File: src/rtl/dmem_port_arbiter_if.sv
// Bundle of the core, DMA and memory-side signals around the shared data-memory port.
// The arbiter takes the slave modport; the requesters and memory together form the master side.
interface dmem_port_arbiter_if #(
    parameter int ADDR_WIDTH = 14
);
    logic                  cpu_req_valid;
    logic                  cpu_req_ready;
    logic [31:0]           cpu_req_addr;
    logic [3:0]            cpu_req_we;
    logic [31:0]           cpu_req_wdata;
    logic                  cpu_resp_valid;
    logic [31:0]           cpu_resp_data;

    logic                  dma_req_valid;
    logic                  dma_req_ready;
    logic [31:0]           dma_req_addr;
    logic [3:0]            dma_req_we;
    logic [31:0]           dma_req_wdata;
    logic                  dma_resp_valid;
    logic [31:0]           dma_resp_data;

    logic                  mem_en;
    logic [3:0]            mem_we;
    logic [ADDR_WIDTH-1:0] mem_addr;
    logic [31:0]           mem_din;
    logic [31:0]           mem_dout;

    modport slave (
        input  cpu_req_valid, cpu_req_addr, cpu_req_we, cpu_req_wdata,
        output cpu_req_ready, cpu_resp_valid, cpu_resp_data,
        input  dma_req_valid, dma_req_addr, dma_req_we, dma_req_wdata,
        output dma_req_ready, dma_resp_valid, dma_resp_data,
        output mem_en, mem_we, mem_addr, mem_din,
        input  mem_dout
    );

    modport master (
        output cpu_req_valid, cpu_req_addr, cpu_req_we, cpu_req_wdata,
        input  cpu_req_ready, cpu_resp_valid, cpu_resp_data,
        output dma_req_valid, dma_req_addr, dma_req_we, dma_req_wdata,
        input  dma_req_ready, dma_resp_valid, dma_resp_data,
        input  mem_en, mem_we, mem_addr, mem_din,
        output mem_dout
    );
endinterface

File: src/rtl/dmem_port_arbiter.sv
// Two-requester arbiter for the single-ported data memory: core has priority,
// a streak counter forces a DMA grant so the loader cannot be starved.
module dmem_port_arbiter #(
    parameter int ADDR_WIDTH   = 14,
    parameter int STARVE_LIMIT = 4
) (
    input logic               clk,
    input logic               rst,
    dmem_port_arbiter_if.slave bus
);
    localparam logic [3:0] LIMIT = 4'(STARVE_LIMIT);

    logic [3:0] streak;
    logic       force_dma;
    logic       cpu_gnt;
    logic       dma_gnt;
    logic       pend_cpu;
    logic       pend_dma;
    logic       granted_read;

    assign force_dma         = (streak >= LIMIT);
    assign bus.cpu_req_ready = !(force_dma && bus.dma_req_valid);
    assign bus.dma_req_ready = !bus.cpu_req_valid || force_dma;
    assign cpu_gnt           = bus.cpu_req_valid && bus.cpu_req_ready;
    assign dma_gnt           = bus.dma_req_valid && bus.dma_req_ready && !cpu_gnt;

    always_comb begin
        bus.mem_en   = cpu_gnt || dma_gnt;
        bus.mem_we   = 4'h0;
        bus.mem_addr = bus.cpu_req_addr[ADDR_WIDTH+1:2];
        bus.mem_din  = bus.cpu_req_wdata;
        granted_read = 1'b0;
        if (cpu_gnt) begin
            bus.mem_we   = bus.cpu_req_we;
            granted_read = (bus.cpu_req_we == 4'h0);
        end else if (dma_gnt) begin
            bus.mem_we   = bus.dma_req_we;
            bus.mem_addr = bus.dma_req_addr[ADDR_WIDTH+1:2];
            bus.mem_din  = bus.dma_req_wdata;
            granted_read = (bus.dma_req_we == 4'h0);
        end
    end

    // Streak saturates at the limit; any DMA grant or idle DMA side clears it.
    always_ff @(posedge clk) begin
        if (rst) begin
            streak <= 4'd0;
        end else if (cpu_gnt && bus.dma_req_valid) begin
            streak <= (streak >= LIMIT) ? LIMIT : streak + 4'd1;
        end else if (dma_gnt || !bus.dma_req_valid) begin
            streak <= 4'd0;
        end
    end

    always_ff @(posedge clk) begin
        if (rst) begin
            pend_cpu <= 1'b0;
            pend_dma <= 1'b0;
        end else begin
            pend_cpu <= granted_read && cpu_gnt;
            pend_dma <= granted_read && dma_gnt;
        end
    end

    // Masking with rst drops a read that is still in flight when reset arrives.
    assign bus.cpu_resp_valid = pend_cpu && !rst;
    assign bus.dma_resp_valid = pend_dma && !rst;
    assign bus.cpu_resp_data  = bus.cpu_resp_valid ? bus.mem_dout : 32'h0;
    assign bus.dma_resp_data  = bus.dma_resp_valid ? bus.mem_dout : 32'h0;

    logic unused_addr_bits;
    assign unused_addr_bits = ^{bus.cpu_req_addr[1:0], bus.cpu_req_addr[31:ADDR_WIDTH+2],
                                bus.dma_req_addr[1:0], bus.dma_req_addr[31:ADDR_WIDTH+2]};
endmodule

File: src/flat_wrapper.sv
// flat-port wrapper written by rule: the top's interface ports become plain ports
module dmem_port_arbiter_flat 
#(
    parameter int ADDR_WIDTH   = 14,
    parameter int STARVE_LIMIT = 4
)
  (clk, rst, bus_cpu_req_valid, bus_cpu_req_addr, bus_cpu_req_we, bus_cpu_req_wdata, bus_cpu_req_ready, bus_cpu_resp_valid, bus_cpu_resp_data, bus_dma_req_valid, bus_dma_req_addr, bus_dma_req_we, bus_dma_req_wdata, bus_dma_req_ready, bus_dma_resp_valid, bus_dma_resp_data, bus_mem_en, bus_mem_we, bus_mem_addr, bus_mem_din, bus_mem_dout);
  dmem_port_arbiter_if #(.ADDR_WIDTH(ADDR_WIDTH)) bus_i ();
  input logic clk;
  input logic rst;
  input wire logic [$bits(bus_i.cpu_req_valid)-1:0] bus_cpu_req_valid;
  input wire logic [$bits(bus_i.cpu_req_addr)-1:0] bus_cpu_req_addr;
  input wire logic [$bits(bus_i.cpu_req_we)-1:0] bus_cpu_req_we;
  input wire logic [$bits(bus_i.cpu_req_wdata)-1:0] bus_cpu_req_wdata;
  output wire logic [$bits(bus_i.cpu_req_ready)-1:0] bus_cpu_req_ready;
  output wire logic [$bits(bus_i.cpu_resp_valid)-1:0] bus_cpu_resp_valid;
  output wire logic [$bits(bus_i.cpu_resp_data)-1:0] bus_cpu_resp_data;
  input wire logic [$bits(bus_i.dma_req_valid)-1:0] bus_dma_req_valid;
  input wire logic [$bits(bus_i.dma_req_addr)-1:0] bus_dma_req_addr;
  input wire logic [$bits(bus_i.dma_req_we)-1:0] bus_dma_req_we;
  input wire logic [$bits(bus_i.dma_req_wdata)-1:0] bus_dma_req_wdata;
  output wire logic [$bits(bus_i.dma_req_ready)-1:0] bus_dma_req_ready;
  output wire logic [$bits(bus_i.dma_resp_valid)-1:0] bus_dma_resp_valid;
  output wire logic [$bits(bus_i.dma_resp_data)-1:0] bus_dma_resp_data;
  output wire logic [$bits(bus_i.mem_en)-1:0] bus_mem_en;
  output wire logic [$bits(bus_i.mem_we)-1:0] bus_mem_we;
  output wire logic [$bits(bus_i.mem_addr)-1:0] bus_mem_addr;
  output wire logic [$bits(bus_i.mem_din)-1:0] bus_mem_din;
  input wire logic [$bits(bus_i.mem_dout)-1:0] bus_mem_dout;
  assign bus_i.cpu_req_valid = bus_cpu_req_valid;
  assign bus_i.cpu_req_addr = bus_cpu_req_addr;
  assign bus_i.cpu_req_we = bus_cpu_req_we;
  assign bus_i.cpu_req_wdata = bus_cpu_req_wdata;
  assign bus_cpu_req_ready = bus_i.cpu_req_ready;
  assign bus_cpu_resp_valid = bus_i.cpu_resp_valid;
  assign bus_cpu_resp_data = bus_i.cpu_resp_data;
  assign bus_i.dma_req_valid = bus_dma_req_valid;
  assign bus_i.dma_req_addr = bus_dma_req_addr;
  assign bus_i.dma_req_we = bus_dma_req_we;
  assign bus_i.dma_req_wdata = bus_dma_req_wdata;
  assign bus_dma_req_ready = bus_i.dma_req_ready;
  assign bus_dma_resp_valid = bus_i.dma_resp_valid;
  assign bus_dma_resp_data = bus_i.dma_resp_data;
  assign bus_mem_en = bus_i.mem_en;
  assign bus_mem_we = bus_i.mem_we;
  assign bus_mem_addr = bus_i.mem_addr;
  assign bus_mem_din = bus_i.mem_din;
  assign bus_i.mem_dout = bus_mem_dout;
  dmem_port_arbiter #(.ADDR_WIDTH(ADDR_WIDTH), .STARVE_LIMIT(STARVE_LIMIT)) u_core (.clk(clk), .rst(rst), .bus(bus_i));
endmodule
File: config.mk
export PLATFORM = asap7
export DESIGN_NAME = dmem_port_arbiter_flat
export DESIGN_NICKNAME = d
export VERILOG_FILES = /design/src/rtl/dmem_port_arbiter_if.sv /design/src/rtl/dmem_port_arbiter.sv /design/src/flat_wrapper.sv
export SDC_FILE = /design/constraint.sdc
export NUM_CORES = 1
export LEC_CHECK = 0
export BUFFER_PORTS_ARGS = -buffer_cell BUFx2_ASAP7_75t_R
export CORE_MARGIN = 1.2
export CORE_UTILIZATION = 31
export CORNER = BC
export CTS_CLUSTER_DIAMETER = 15
export CTS_CLUSTER_SIZE = 14
export DETAILED_ROUTE_END_ITERATION = 12
export PLACE_DENSITY_LB_ADDON = 0.08
export RECOVER_POWER = 25
export SLEW_MARGIN = 25
export SYNTH_ARGS = -nofsm -noshare
export SYNTH_HDL_FRONTEND = slang
export SYNTH_SLANG_ARGS = --single-unit
File: constraint.sdc
# times in ps, capacitances in fF
create_clock -name clk -period 280 [get_ports clk]
set_input_delay 84 -clock clk [delete_from_list [all_inputs] [get_ports clk]]
set_output_delay 84 -clock clk [all_outputs]
set_load 2 [all_outputs]
==> reports/metrics.csv <==
metric,value,unit
gp_congestion,0.563,
yosysWarnings,1,
worstSkewPairLatency,26,ps
cp_common_cell,BUFx2,
p_comb_frac,0.706,
top_usage_layer,M2,
grt_pass1_vias,2939,
finClkSkew,0.802,ps
grt_pass1_wl,1520,um
synth_seq_cells,5,
cts_buffers,3,
yosysTopAreaCellShare,0.298,
clock-root-buffer,BUFx2,
finalSetupViolCount,0,
avgViaCountPerCell,5.95,
worstPathRequired,196,ps
num_rows,28,
power.share.clock,0.153,
relSlewSlack,0.860,
grt_overflow,0,
synth_area_leaders,"AND2x2 (30%), AND3x1 (20%), AO21x1 (12%)",
syn_nets,379,
syn_to_final_growth,100,%
period_needed,276,ps
syn_inst,207,
postCtsSetupRepairBufs,0,
fmax,3.62,GHz
arrival,192,ps
dieArea,108,um2
hold_viol,0,
portBuffers,254,
route.detailed.drc,0,
first_pass_iters,3,
cts.sinks,5,
htree_levels,1,
switching_share,0.350,
ios,291,
crit_chain,BUFx2 -> NAND2x2 -> BUFx6f -> AND3x1 -> AO21x1 -> BUFx2,
antenna_left,0,
final_max_slew_viol_count,0,
synth_top_flop_cell,DFFHQNx1,
wl_per_cell,2.00,um
rsz0062_at_grt,false,
postCtsHoldBufs,0,
synth_seq_area_share,0.0740,
use_m4,0.0728,
cts_tree,built,
end_kind,output pin,
critPathLaunchType,input pin,
avgSynthCellArea,0.0952,um2
clk_pin_slew,9,ps
grt_max_degree,34,
p_per_area,5000,mW/mm2
period_share,0.985,
cp_max_fo,24,
diodes,0,
critPathSlowestCell,BUFx6f,
synth.largest_area_cell,AND2x2,
ir_worst_vdd,1050,uV
maxCapViolCount,0,
p_int,128,uW
critPathKind,in -> out,
dr_total_vias,3034,
power.leakage,0.0272,uW
grt_util_m3,0.187,
die_w,10.4,um
drt_iter0_markers,113,
cpPeakStageDelay,22,ps
hold_class,reg -> reg,
core-area,59.6,um2
status,finished clean,
nNetsFinal,627,
routed_wl,1020,um
initial_core_util,0.330,
setup_tns,0,ps
fin_hold_ws,46.4,ps
tightest_slew,44.6,ps
synth_area,19.7,um2
drive_gt1_frac,0.797,
grt_usage,0.109,
clockBufferDepth,2,
cts_resized,0,
synth-async-reset-ratio,0,
synthDistinctLibCells,17,
power_switching,69.1,uW
use_m2,0.211,
p_seq_frac,0.141,
place_hpwl,903,um
synthTopCellsByCount,"AND2x2 (67), AND3x1 (46), AO21x1 (26)",
die-height,10.4,um
yosysMostFrequentCell,AND2x2,
-- path summary, 6_finish.rpt --
check,startpoint,endpoint,slack (ps),cells after the start
max,bus_cpu_req_valid,bus_mem_din[16],4,6
min,u_core.streak[0],u_core.streak[0],46,1
max reg2reg,u_core.streak[2],u_core.streak[2],144,4
min reg2reg,u_core.streak[0],u_core.streak[0],46,1
-- cell usage in the layout, fill, tap and decap left out --
cell      instances
AO21x2           20
AND2x2           67
INVx1             4
AND4x1            1
OA21x2            1
AO32x1            4
BUFx6f            5
OR5x1             3
BUFx3             5
OR2x2             2
BUFx2           259
XOR2x2            1
DFFHQNx1          5
AO21x1           26
NOR2x1            3
AND3x1           46
NAND2x2           2
-- cell families after synthesis --
family | count (synthesis) | share of synthesized area
AO/OA/AOI/OAI | 51 | 0.248
flip-flops | 5 | 0.0740
buffers and inverters | 26 | 0.108
XOR/XNOR | 1 | 0.00814
AND/OR/NAND/NOR | 124 | 0.562
-- stage by stage --
step / setup WS, ps / instance area [um2] / power, uW / instances / utilization
floorplan: 35.6 / 19.7 / 94.3 / 207 / -
detailed placement: 6.13 / 39.1 / 168 / 506 / 0.657
global route: 0.513 / 39.4 / 205 / 510 / 0.661
global placement: 6.92 / 39.1 / 168 / 506 / 0.657
CTS: 6.17 / 39.4 / 199 / 510 / 0.662
finish: 4.12 / 39.4 / 197 / 510 / 0.661
-- layer usage --
metal  vias up  routed length [um]
M7           -                   0
M6           0                   0
M5           0                 123
M4         128                 163
M3         318                 400
M2        1384                 331
M1        1204                   -
-- cell type report --
cell class | count | area [um2]
inverters | 4 | 0.175
well taps | 56 | 1.63
clock buffers | 4 | 0.292
multi-input cells | 176 | 16.1
fillers | 389 | 20.2
repair buffers | 265 | 19.8
flip-flops and latches | 5 | 1.46
-- registers in the layout, summed over array words and instances (netlist names) --
signal and count:
u_core.pend_dma 1, u_core.streak 3, u_core.pend_cpu 1
-- power by group through the flow --
stage,clock (uW),combinational (uW),sequential (uW)
after global routing,32.1,145,27.8
after floorplan,0,65.8,28.5
after CTS,30.5,140,27.8
final,30.2,139,27.8
after detailed placement,0,140,28.5
after global placement,0,139,28.5
-- worst max-delay path: cells and delay by family --
kind	cells	cell delay [ps]
compound gates	1	12
buf+inv	3	53
simple gates	2	37
(Power assumes the default switching activity.)
